[config.mk]
export PLATFORM = asap7
export DESIGN_NAME = bit_run_encoder
export DESIGN_NICKNAME = d
export VERILOG_FILES = /design/src/rtl/bit_run_encoder.sv
export SDC_FILE = /design/constraint.sdc
export NUM_CORES = 1
export LEC_CHECK = 0
export BUFFER_PORTS_ARGS = -buffer_cell BUFx4_ASAP7_75t_R
export CORE_MARGIN = 2
export CORE_UTILIZATION = 30
export CORNER = TC
export DETAILED_ROUTE_END_ITERATION = 8
export PLACE_DENSITY = 0.54
export SLEW_MARGIN = 10
export SYNTH_ARGS = -nofsm -noshare
export SYNTH_HDL_FRONTEND = slang
export SYNTH_SLANG_ARGS = --single-unit
[constraint.sdc]
# times in ps, capacitances in fF
create_clock -name clk -period 805 [get_ports clk]
set_clock_uncertainty 5 [all_clocks]
set_input_delay 120.75 -clock clk [delete_from_list [all_inputs] [get_ports clk]]
set_output_delay 120.75 -clock clk [all_outputs]
set_load 1 [all_outputs]
[src/rtl/bit_run_encoder.sv]
// bit_run_encoder
//   Run-length encodes a 1-bit sample stream into (bit, length) tokens.
//   Tokens go into a first-word-fall-through FIFO and leave on a
//   valid/ready port. A token that arrives while the FIFO is full is dropped
//   and sets a sticky overflow flag.
//
//   Optional build macro: UNIT_DELAY_EN. When it is defined, every register
//   update carries an intra-assignment #1, so registered outputs change 1ns
//   after the clk or rst edge. Cycle behaviour is the same in both builds.
//
// Ports
//   clk        in   rising-edge clock
//   rst        in   asynchronous reset, active low
//   in_vld     in   din carries a valid sample this cycle
//   din        in   sample bit
//   flush      in   close the open run and emit it as a token
//   tok_valid  out  FIFO head token valid
//   tok_ready  in   consumer accepts the head token
//   tok_bit    out  head token run bit
//   tok_len    out  head token run length, 1..2**CNT_W-1
//   fifo_cnt   out  number of buffered tokens
//   overflow   out  sticky: a token was dropped
//
// state | meaning
// ------+------------------------------------------------
// IDLE  | no open run, cur_len = 0
// RUN   | open run of cur_len samples of value cur_bit
`timescale 1ns/100ps

`ifdef UNIT_DELAY_EN
  `define BRE_DLY #1
`else
  `define BRE_DLY
`endif

module bit_run_encoder #(
  parameter int CNT_W      = 8,
  parameter int FIFO_DEPTH = 4
) (
  input  logic                          clk,
  input  logic                          rst,
  input  logic                          in_vld,
  input  logic                          din,
  input  logic                          flush,
  output logic                          tok_valid,
  input  logic                          tok_ready,
  output logic                          tok_bit,
  output logic [CNT_W-1:0]              tok_len,
  output logic [$clog2(FIFO_DEPTH):0]   fifo_cnt,
  output logic                          overflow
);

  localparam int AW = $clog2(FIFO_DEPTH);
  localparam logic [CNT_W-1:0] RMAX    = '1;
  localparam logic [AW:0]      DEPTH_C = (AW+1)'(FIFO_DEPTH);

  typedef enum logic {S_IDLE, S_RUN} state_t;

  state_t            state_q, state_d;
  logic              cur_bit_q, cur_bit_d;
  logic [CNT_W-1:0]  cur_len_q, cur_len_d;

  logic              mem_bit_q [FIFO_DEPTH];
  logic [CNT_W-1:0]  mem_len_q [FIFO_DEPTH];
  logic [AW-1:0]     wr_ptr_q, rd_ptr_q;
  logic [AW:0]       cnt_q, cnt_d;
  logic              overflow_q;

  logic              push, pop, accept;
  logic              push_bit;
  logic [CNT_W-1:0]  push_len;

  // Run tracking: at most one token is closed per cycle.
  always_comb begin
    state_d   = state_q;
    cur_bit_d = cur_bit_q;
    cur_len_d = cur_len_q;
    push      = 1'b0;
    push_bit  = cur_bit_q;
    push_len  = cur_len_q;
    unique case (state_q)
      S_IDLE: begin
        if (in_vld) begin
          state_d   = S_RUN;
          cur_bit_d = din;
          cur_len_d = CNT_W'(1);
        end
      end
      S_RUN: begin
        if (flush) begin
          push = 1'b1;
          if (in_vld) begin
            cur_bit_d = din;
            cur_len_d = CNT_W'(1);
          end else begin
            state_d   = S_IDLE;
            cur_len_d = '0;
          end
        end else if (in_vld) begin
          if (din == cur_bit_q) begin
            if (cur_len_q == RMAX) begin
              // A saturated run is emitted and this sample opens the next one.
              push      = 1'b1;
              cur_len_d = CNT_W'(1);
            end else begin
              cur_len_d = cur_len_q + CNT_W'(1);
            end
          end else begin
            push      = 1'b1;
            cur_bit_d = din;
            cur_len_d = CNT_W'(1);
          end
        end
      end
      default: state_d = S_IDLE;
    endcase
  end

  // A full FIFO still takes a token if the head leaves in the same cycle.
  assign tok_valid = (cnt_q != '0);
  assign pop       = tok_valid & tok_ready;
  assign accept    = push & ((cnt_q < DEPTH_C) | pop);
  assign cnt_d     = cnt_q + {{AW{1'b0}}, accept} - {{AW{1'b0}}, pop};

  always_ff @(posedge clk or negedge rst) begin
    if (!rst) begin
      state_q    <= `BRE_DLY S_IDLE;
      cur_bit_q  <= `BRE_DLY 1'b0;
      cur_len_q  <= `BRE_DLY '0;
      wr_ptr_q   <= `BRE_DLY '0;
      rd_ptr_q   <= `BRE_DLY '0;
      cnt_q      <= `BRE_DLY '0;
      overflow_q <= `BRE_DLY 1'b0;
      for (int i = 0; i < FIFO_DEPTH; i++) begin
        mem_bit_q[i] <= `BRE_DLY 1'b0;
        mem_len_q[i] <= `BRE_DLY '0;
      end
    end else begin
      state_q   <= `BRE_DLY state_d;
      cur_bit_q <= `BRE_DLY cur_bit_d;
      cur_len_q <= `BRE_DLY cur_len_d;
      cnt_q     <= `BRE_DLY cnt_d;
      if (accept) begin
        mem_bit_q[wr_ptr_q] <= `BRE_DLY push_bit;
        mem_len_q[wr_ptr_q] <= `BRE_DLY push_len;
        wr_ptr_q            <= `BRE_DLY wr_ptr_q + AW'(1);
      end
      if (pop) begin
        rd_ptr_q <= `BRE_DLY rd_ptr_q + AW'(1);
      end
      if (push && !accept) begin
        overflow_q <= `BRE_DLY 1'b1;
      end
    end
  end

  // Head is held at zero while empty so stale storage never shows.
  assign tok_bit  = tok_valid & mem_bit_q[rd_ptr_q];
  assign tok_len  = tok_valid ? mem_len_q[rd_ptr_q] : '0;
  assign fifo_cnt = cnt_q;
  assign overflow = overflow_q;

endmodule

`undef BRE_DLY

Word level (Yosys, flattened, before mapping)

Cells that the tools add are included.

$lt $le $gt $ge: 4
Reductions and logical operators: 6
Eq/ne operators: 5
Multiplexer cells: 33
Bitwise operators: 7
$add $sub $neg: 5

Operator list:

| kind                  | count |
|---|---|
| $mux W8               | 9 |
| $bwmux W32            | 1 |
| $bmux W8 S2           | 1 |
| $demux W8 S2          | 1 |
| $pmux W8 S2           | 1 |
| $mux W1               | 15 |
| $add A8 B1 Y8 const B | 1 |
| $eq A8 B8 Y1 const B  | 1 |
| $ge A3 B3 Y1 const B  | 2 |
| $ne A3 B3 Y1 const B  | 2 |
| $not A2 Y3            | 2 |
| $add A2 B1 Y2 const B | 2 |
| $bwmux W4             | 1 |
| $pmux W1 S2           | 2 |
| $reduce_and A2 Y1     | 2 |
| $add A3 B1 Y3         | 1 |
| $and A1 B1 Y1         | 3 |
| $lt A3 B1 Y1 const B  | 1 |
| $lt A3 B3 Y1 const B  | 1 |
| $reduce_bool A3 Y1    | 1 |
| $sub A3 B1 Y3         | 1 |
| $bmux W1 S2           | 1 |
| $demux W1 S2          | 1 |
| $logic_and A1 B1 Y1   | 2 |
| other kinds (5)       | 5 |

Input bits: 6
Output and inout bits: 14
Register bits: 54
Logic and storage cells: 75

Longest topological paths before layout

Gate-level depths: netlist (run 1).

Depth after elaboration: 9
Mapped depth: 10
Mapped depth without buffers: 7

Least setup slack after synthesis (run 1)

Ideal clock, no wire load.

Path type: input to register
Start point: input port in_vld
End point: register cnt_q[2] (netlist: fifo_cnt[2])
Path slack: 424.0 ps
Required time: 781.0 ps
Library setup time: 19.0 ps
Data arrival time: 357.0 ps
Cell stages on the path: 10
Path buffers: 3
Cells stage by stage: BUFx2 > NOR2x1 > OR3x1 > BUFx6f > NOR2x2 > BUFx2 > AND2x2 > OAI21x1 > FAx1 > MAJx2

Word-level cells in the longest chain between the ends: 6

Ends and longest elaborated chain:

| what                 | RTL line | source |
|---|---|---|
| start, declared      | 42       | `input logic in_vld,` |
| $mux W1              | 99       | `end else if (in_vld) begin` |
| $mux W1              | 90       | `if (flush) begin` |
| $mux W1              | 81       | `unique case (state_q)` |
| $and A1 B1 Y1        | 122      | `assign accept = push & ((cnt_q < DEPTH_C) \| pop);` |
| $add A3 B1 Y3        | 123      | `assign cnt_d = cnt_q + {{AW{1'b0}}, accept} - {{AW{1'b0}}, pop};` |
| $sub A3 B1 Y3        | 123      |  |
| named net cnt_d[2]   | 66       | `logic [AW:0] cnt_q, cnt_d;` |
| end signal, assigned | 132      | `` cnt_q <= `BRE_DLY '0; `` |
| end signal, assigned | 142      | `` cnt_q <= `BRE_DLY cnt_d; `` |
| end, declared        | 66       |  |

The timed path passes the listed nets, and every way through them passes these cells.
A chain may end at the register's enable or synchronous reset.

Worst setup path in the final report (run 1)

Start point: register rd_ptr_q[0]
End point: output port tok_len[0]

Word-level cells in the longest chain between the ends: 5

Ends and longest elaborated chain:

| what                                       | RTL line | source |
|---|---|---|
| start, declared                            | 65       | `logic [AW-1:0] wr_ptr_q, rd_ptr_q;` |
| start signal, assigned                     | 131      | `` rd_ptr_q <= `BRE_DLY '0; `` |
| start signal, assigned                     | 149      | `` rd_ptr_q <= `BRE_DLY rd_ptr_q + AW'(1); `` |
| $not A2 Y3 (not written as such)           | 159      | `assign tok_len = tok_valid ? mem_len_q[rd_ptr_q] : '0;` |
| $bmux W8 S2                                | 159      |  |
| $mux W8 (not written as such) (2 in a row) | 159      |  |
| $mux W8                                    | 159      |  |
| end, declared                              | 48       | `output logic [CNT_W-1:0] tok_len,` |

No other way between the ends. The select of a mux whose other input is x is not followed.

==> flow_summary.yaml, run 1 <==
yosys:
  ys_seq_elements: 54
  yosysTopAreaCell: "DFFASRHQNx1"
  ys_warn_count: 1
  avgSynthCellArea_um2: 0.148
  synthTopCellsByArea: "DFFASRHQNx1 47%, NAND2x1 8.6%, OA21x2 7.2%, OA211x2 5.1%, AOI21x1 4.8%"
  synth_cell_types: 33
  ys_seq_area_share_pct: 46.8
  synth_top_area_share_pct: 46.8
  syn-instance-count: 295
  ys.flop_type: "DFFASRHQNx1"
  synthArstFlopShare_pct: 100
  synthesis.area_um2: 43.7
routing:
  vias: 2788
  drtAntennaViolNets: 0
  route.detailed.drc: 0
  drt_wl_total_um: 869
  wl_per_cell_um: 1.97
  drt_iter0_markers: 72
  drt-m2-wl_um: 395
  route.m4.wl_um: 69
  first_pass_iters: 4
  wl_m3_um: 394
  via_per_inst: 6.32
global_route:
  grt_first_pass_wirelength_mm: 1.35
  grt_pass1_vias: 2500
  grt_overflow: 0
  grt_max_degree: 55
  track_usage_pct: 4.12
cts:
  clk_pin_slew_ps: 32
  cts_resized: 0
  root_buffer: "BUFx4"
  cts_hold_buf: 0
  cts_setup_buffers: 0
  ctsLongestPathBuffers: 2
  cts_tree: "done"
  cts_sinks: 54
  clock_latency_ps: 59
  numCtsBuffers: 5
  h-tree-depth: 2
setup_path:
  cpLargestDelayFamily: "buffers and inverters"
  crit_fanout: 34
  cp_num_buf_inv: 2
  required_ps: 679
  cpMaxStageDelayCell: "DFFASRHQNx1"
  critPathCaptureType: "output port"
  path_cells: "BUFx3 > NAND2x1 > OA211x2 > OA21x2 > BUFx4"
  critPathArrivalTime_ps: 320
  cpPeakStageDelay_ps: 79
  crit_path_start_kind: "flip-flop"
  path_class: "reg2out"
floorplan:
  rows: 44
  num_io_pins: 20
  fp.dieH_um: 16.1
  design.die.area_um2: 258
  die_w_um: 16.1
  start_util_pct: 30.7
  coreArea_um2: 142
sta:
  fin_ws_ps: 360
  worstMarginPinSlew_ps: 161
  slew_headroom_pct: 49.6
  fmax_mhz: 2240
  hold_viol: 0
  fin_setup_tns_ps: 0
  drv_slew: 0
  grt_setup_unrepaired: "no"
  min_period_over_period_pct: 55.3
  fin_hold_ws_ps: 53.0
  finalCriticalPeriod_ps: 445
  setup_viol: 0
place:
  hpwl_um: 603
  portBuffers: 19
  gp_congestion: 0.527
  pre_cts_ws_ps: 401
outcome:
  status: "finished clean"
finish:
  num-nets-final: 360
  diodes: 0
  mostFrequentLayoutCells: "54 x DFFASRHQNx1, 54 x TIEHIx1, 43 x NAND2x1"
  drive_above_1_share_pct: 31.2
  area_delta_synth_final_pct: 13.1
  postLayoutCoreUtil_pct: 34.7
power_and_ir_drop:
  ir_drop_mv: 1.51
  powerDensity_mw_per_mm2: 8090
  leakage_nw: 31.3
min_path:
  hp-class: "reg2reg"
run:
  drv_cap: 0
## synth_stat cells (7+ instances only)
cell,n
OR3x1,8
NAND2x1,43
OA211x2,19
INVx1,28
OA21x2,31
DFFASRHQNx1,54
AND4x1,9
OR2x2,7
AO21x1,8
AOI21x1,18
BUFx2,13
AND2x2,15
## logic make-up after synthesis
kind of cell	Yosys count	synth area share (%)
AO/OA/AOI/OAI	84	21.2
adder cells (fa/ha/maj)	2	0.767
flip-flops	54	46.8
other	1	0.100
XOR/XNOR	5	1.83
AND/OR/NAND/NOR	99	21.6
buffers and inverters	50	7.64
## power breakdown
part           internal (W)  total (W)  switching (W)  leakage [nW]
clock             0.0000218  0.0000468      0.0000251          1.21
combinational      0.000109   0.000193      0.0000840          20.5
sequential         0.000127   0.000160      0.0000327          9.61
total              0.000258   0.000400       0.000142          31.3
## registers in the layout (all words and copies together) (netlist names)
| signal | cells |
|---|---|
| cur_bit_q | 1 |
| cur_len_q | 8 |
| fifo_cnt | 3 |
| mem_bit_q | 4 |
| mem_len_q | 32 |
| overflow | 1 |
| rd_ptr_q | 2 |
| state_q | 1 |
| wr_ptr_q | 2 |
## final timing paths
check | endpoint | startpoint | slack [ps] | depth (start not counted)
max in group asynchronous | mem_bit_q[1]$_DFFE_PN0P_ | rst | 677 | 1
min in group asynchronous | fifo_cnt[1]$_DFF_PN0_ | rst | 69 | 1
max reg2reg | fifo_cnt[2]$_DFF_PN0_ | cur_len_q[1]$_DFFE_PN0P_ | 417 | 7
max | tok_len[0] | rd_ptr_q[0]$_DFFE_PN0P_ | 360 | 5
min reg2reg | mem_len_q[12]$_DFFE_PN0P_ | mem_len_q[12]$_DFFE_PN0P_ | 53 | 1
min | mem_len_q[12]$_DFFE_PN0P_ | mem_len_q[12]$_DFFE_PN0P_ | 53 | 1
## worst register-to-register path, stage delays in order (launching register included)
cell and delay, ps:
DFFASRHQNx1 95, OR4x1 65, OA221x2 63, NOR2x2 38
AND2x2 33, OAI21x1 12, FAx1 28, MAJx2 33
## per-layer routing
metal	GRT usage, %	up-vias	part of all wire [%]
M1	-	1038	-
M3	7.56	103	45
M4	1.50	11	7.9
M6	0	0	0
M7	0	-	0
M5	0.776	0	1.2
M2	10.2	1636	45
## area by class of cell
cell class	count	area (um^2)
Fill cell	686	93.0
Sequential cell	54	20.5
Multi-Input combinational cell	190	19.9
Inverter	28	1.22
Tie cell	54	2.36
Clock buffer	7	0.919
Tap cell	88	2.57
Timing Repair Buffer	20	2.03
## metrics by stage
stage / instance area, um^2 / power [W] / std cells
finish: 49.4 / 0.000400 / 441
global route: 49.4 / 0.000417 / 441
CTS: 49.4 / 0.000404 / 441
detailed placement: 48.5 / 0.000359 / 434
global placement: 48.5 / 0.000357 / 434
floorplan: 46.0 / 0.000314 / 348
(Power assumes the default switching activity.)
==> run 2, diff against run 1 <==
--- a/config.mk
+++ b/config.mk
@@ -10,7 +10,7 @@
 export CORE_UTILIZATION = 30
 export CORNER = TC
 export DETAILED_ROUTE_END_ITERATION = 8
-export PLACE_DENSITY = 0.54
+export PLACE_DENSITY = 0.56
 export SLEW_MARGIN = 10
 export SYNTH_ARGS = -nofsm -noshare
 export SYNTH_HDL_FRONTEND = slang
==> constraint.sdc (replaced) <==
# times in ps, capacitances in fF
create_clock -name clk -period 400 [get_ports clk]
set_clock_uncertainty 5 [all_clocks]
set_input_delay 60 -clock clk [delete_from_list [all_inputs] [get_ports clk]]
set_output_delay 60 -clock clk [all_outputs]
set_load 1 [all_outputs]
==> flow_summary.yaml, run 2 (same netlist as run 1, synthesis figures left out) <==
finish:
  top_register: "mem_len_q"
  mostFrequentLayoutCells: "54 x DFFASRHQNx1, 54 x TIEHIx1, 43 x NAND2x1"
  top_regs: "mem_len_q x32, cur_len_q x8, mem_bit_q x4"
  diodes: 0
  area_delta_synth_final_pct: 15.0
  fillCellCount: 712
  largest_reg_flops: 32
  num-nets-final: 369
  postLayoutCoreUtil_pct: 35.3
  design_area_um2: 50.3
  drive_above_1_share_pct: 33.1
floorplan:
  fp.dieH_um: 16.1
  design.die.area_um2: 258
  num_io_pins: 20
  die_w_um: 16.1
  start_util_pct: 30.7
  coreArea_um2: 142
  rows: 44
global_route:
  track_usage_pct: 4.04
  grt_overflow: 0
  grt_first_pass_wirelength_mm: 1.34
  grt_max_degree: 55
  grt_pass1_vias: 2486
sta:
  grt_setup_unrepaired: "no"
  worstMarginPinSlew_ps: 153
  fin_ws_ps: 24.7
  finalCriticalPeriod_ps: 375
  hold_viol: 0
  fin_setup_tns_ps: 0
  min_period_over_period_pct: 93.8
  fmax_mhz: 2660
  setup_viol: 0
  drv_slew: 0
  slew_headroom_pct: 52.0
place:
  portBuffers: 19
  pre_cts_ws_ps: 60.7
  hpwl_um: 601
  placed_area_um2: 49.3
  gp_congestion: 0.531
cts:
  clk_pin_slew_ps: 30
  cts_tree: "done"
  clock_latency_ps: 60
  cts_resized: 0
  root_buffer: "BUFx4"
  ctsLongestPathBuffers: 2
  cts_sinks: 54
  cts_setup_buffers: 0
  numCtsBuffers: 5
  h-tree-depth: 2
  cts_hold_buf: 0
setup_path:
  path_cells: "INVx1 > OA211x2 > OA21x2 > BUFx4"
  critPathArrivalTime_ps: 310
  crit_fanout: 10
  cpPeakStageDelay_ps: 88
  critPathCaptureType: "output port"
  cpMaxStageDelayCell: "DFFASRHQNx1"
  required_ps: 335
  crit_path_start_kind: "flip-flop"
  path_class: "reg2out"
routing:
  vias: 2757
  drt_iter0_markers: 70
  wl_per_cell_um: 1.85
  drtAntennaViolNets: 0
  route.detailed.drc: 0
  drt_wl_total_um: 836
  via_per_inst: 6.11
  first_pass_iters: 3
outcome:
  status: "finished clean"
min_path:
  hp-class: "in2async"
power_and_ir_drop:
  powerDensity_mw_per_mm2: 16100
  leakage_nw: 32.8
  ir_drop_mv: 2.79
run:
  drv_cap: 0
## run 2: cell count changes in the layout (fill, tap and decap cells not counted)
cell,before,now
BUFx3,1,10
BUFx8,0,1
BUFx10,2,1
BUFx2,0,1
## run 2: report_power, final
part | switching (W) | internal, W | total [W]
registers | 0.0000554 | 0.000256 | 0.000312
clock network | 0.0000500 | 0.0000441 | 0.0000941
logic | 0.000180 | 0.000223 | 0.000403
total | 0.000286 | 0.000523 | 0.000809
## run 2: worst paths after layout
kind,start,to,slack [ps],depth (start not counted)
min in group clk,din,cur_bit_q$_DFFE_PN0P_,21,2
hold / removal,rst,state_q$_DFF_PN0_,8,1
setup / recovery,rd_ptr_q[1]$_DFFE_PN0P_,tok_len[0],25,4
hold reg to reg,mem_len_q[13]$_DFFE_PN0P_,mem_len_q[13]$_DFFE_PN0P_,54,1
setup reg to reg,cur_len_q[0]$_DFFE_PN0P_,fifo_cnt[2]$_DFF_PN0_,53,7
max in group asynchronous,rst,cur_len_q[1]$_DFFE_PN0P_,335,1
## run 2: worst max-delay path: cells and delay by family, from the launching register on
family / cells / cell delay (ps)
DFF: 1 / 88
buffers and inverters: 2 / 76
AOI/OAI and AO/OA: 2 / 85
## run 2: area by class of cell
| cell class | instances | area [um^2] | area share [%] |
|---|---|---|---|
| well taps | 88 | 2.57 | 5.11 |
| tie cells | 54 | 2.36 | 4.70 |
| flip-flops and latches | 54 | 20.5 | 40.7 |
| repair buffers | 29 | 2.81 | 5.60 |
| inverters | 28 | 1.22 | 2.44 |
| clock buffers | 8 | 0.962 | 1.91 |
| multi-input cells | 190 | 19.9 | 39.5 |
## run 2: stage by stage
| stage | hold WS [ps] | std cells | total power (W) |
|---|---|---|---|
| final | 7.92 | 451 | 0.000809 |
| after global routing | 11.3 | 451 | 0.000845 |
| after CTS | 18.1 | 451 | 0.000816 |
| after detailed placement | 55.0 | 443 | 0.000725 |
| after global placement | 53.9 | 443 | 0.000722 |
| after floorplan | 33.8 | 348 | 0.000632 |
## run 2: layer usage
metal  up-vias  track usage [%]  wire (um)
M1        1056                -          -
M6           0                0          0
M2        1571             10.2        375
M3         122             7.27        376
M4           8             1.65         76
M7           -                0          0
M5           0            0.651          7
==> run 3, diff against run 2 <==
--- a/config.mk
+++ b/config.mk
@@ -10,7 +10,7 @@
 export CORE_UTILIZATION = 30
 export CORNER = TC
 export DETAILED_ROUTE_END_ITERATION = 8
-export PLACE_DENSITY = 0.56
+export PLACE_DENSITY = 0.54
 export SLEW_MARGIN = 10
 export SYNTH_ARGS = -nofsm -noshare
 export SYNTH_HDL_FRONTEND = slang
==> constraint.sdc (replaced) <==
# times in ps, capacitances in fF
create_clock -name clk -period 440 [get_ports clk]
set_clock_uncertainty 5 [all_clocks]
set_input_delay 66 -clock clk [delete_from_list [all_inputs] [get_ports clk]]
set_output_delay 66 -clock clk [all_outputs]
set_load 1 [all_outputs]
==> flow_summary.yaml, run 3 (same netlist as run 1, synthesis figures left out) <==
sta:
  fin_ws_ps: 57.2
  finalCriticalPeriod_ps: 383
  fmax_mhz: 2610
  setup_viol: 0
  hold_viol: 0
  min_period_over_period_pct: 87.0
  drv_slew: 0
  slew_headroom_pct: 47.4
  worstMarginPinSlew_ps: 168
  grt_setup_unrepaired: "no"
  fin_setup_tns_ps: 0
min_path:
  hp-class: "in2async"
routing:
  wl_per_cell_um: 1.91
  drt_wl_total_um: 848
  route.detailed.drc: 0
  first_pass_iters: 2
  drtAntennaViolNets: 0
  vias: 2780
  drt_iter0_markers: 49
  via_per_inst: 6.25
floorplan:
  coreArea_um2: 142
  fp.dieH_um: 16.1
  start_util_pct: 30.7
  design.die.area_um2: 258
  num_io_pins: 20
  rows: 44
  die_w_um: 16.1
cts:
  cts_hold_buf: 0
  numCtsBuffers: 5
  cts_resized: 0
  cts_sinks: 54
  root_buffer: "BUFx4"
  clk_pin_slew_ps: 29
  cts_tree: "done"
  clock_latency_ps: 59
  cts_setup_buffers: 0
  ctsLongestPathBuffers: 2
  h-tree-depth: 2
finish:
  area_delta_synth_final_pct: 13.9
  mostFrequentLayoutCells: "54 x DFFASRHQNx1, 54 x TIEHIx1, 43 x NAND2x1"
  postLayoutCoreUtil_pct: 35.0
  fillCellCount: 694
  largest_reg_flops: 32
  diodes: 0
  top_register: "mem_len_q"
  top_regs: "mem_len_q x32, cur_len_q x8, mem_bit_q x4"
  drive_above_1_share_pct: 31.9
  num-nets-final: 364
global_route:
  m4_usage_pct: 1.43
  grt_first_pass_wirelength_mm: 1.35
  grt_max_degree: 55
  grt_pass1_vias: 2472
  grt_util_m3_pct: 7.26
  grt_most_used_layer: "M2"
  track_usage_pct: 4.07
  grtUsagem2_pct: 10.4
  grt_overflow: 0
outcome:
  status: "finished clean"
setup_path:
  crit_path_start_kind: "flip-flop"
  r2r_start: "cur_len_q[3]$_DFFE_PN0P_"
  critPathCaptureType: "output port"
  required_ps: 369
  startpoint: "rd_ptr_q[1]$_DFFE_PN0P_"
  critPathArrivalTime_ps: 312
  path_class: "reg2out"
  crit_fanout: 10
place:
  portBuffers: 19
  gp_congestion: 0.550
  hpwl_um: 600
  pre_cts_ws_ps: 74.4
power_and_ir_drop:
  p_switching_w: 0.000261
  power.share.clock_pct: 11.6
  intPower_w: 0.000475
  leakage_nw: 31.9
  comb_power_share_pct: 49.6
  pwr-share-seq_pct: 38.8
  swShare_pct: 35.5
  powerDensity_mw_per_mm2: 14800
  ir_drop_mv: 2.37
run:
  drv_cap: 0
==> run 3: routing by layer <==
| metal | share of wire (%) | wire length [um] | up-vias |
|---|---|---|---|
| M7 | 0 | 0 | - |
| M3 | 45 | 380 | 117 |
| M4 | 7.5 | 64 | 9 |
| M2 | 46 | 394 | 1609 |
| M1 | - | - | 1045 |
| M6 | 0 | 0 | 0 |
| M5 | 0.94 | 8 | 0 |
==> run 3: layout make-up <==
cell class / instances / area [um^2] / area share (%)
inverters: 28 / 1.22 / 2.46
flip-flops and latches: 54 / 20.5 / 41.1
multi-input cells: 190 / 19.9 / 39.9
repair buffers: 24 / 2.38 / 4.77
tie cells: 54 / 2.36 / 4.75
well taps: 88 / 2.57 / 5.16
clock buffers: 7 / 0.919 / 1.85
==> run 3: power by group through the flow <==
stage,registers (W),logic (W),clock network [W]
floorplan,0.000276,0.000299,0
global placement,0.000290,0.000367,0
detailed placement,0.000291,0.000368,0
CTS,0.000286,0.000369,0.0000872
global route,0.000290,0.000386,0.0000916
finish,0.000286,0.000365,0.0000854
==> run 3: worst paths after layout <==
check                                             to  slack, ps  depth (start not counted)
hold / removal                 fifo_cnt[0]$_DFF_PN0_         13                          1
setup reg to reg               fifo_cnt[2]$_DFF_PN0_         69                          7
max in group asynchronous   mem_len_q[6]$_DFFE_PN0P_        366                          1
hold reg to reg            mem_len_q[10]$_DFFE_PN0P_         53                          1
setup / recovery                          tok_len[4]         57                          4
min in group clk               cur_bit_q$_DFFE_PN0P_         27                          2
==> run 3: worst max-delay path, stage by stage (launching register included) <==
cell	delay (ps)
DFFASRHQNx1	90
INVx1	50
OA211x2	58
OA21x2	25
BUFx4	26
==> run 3: per-stage QoR <==
stage / instances / cell area (um^2) / hold slack [ps] / power [W]
6_report: 445 / 49.8 / 12.6 / 0.000736
5_1_grt: 445 / 49.8 / 15.5 / 0.000767
3_5_place_dp: 438 / 48.9 / 55.3 / 0.000659
2_1_floorplan: 348 / 46.0 / 39.8 / 0.000575
4_1_cts: 445 / 49.8 / 24.0 / 0.000742
3_3_place_gp: 438 / 48.9 / 55.1 / 0.000657
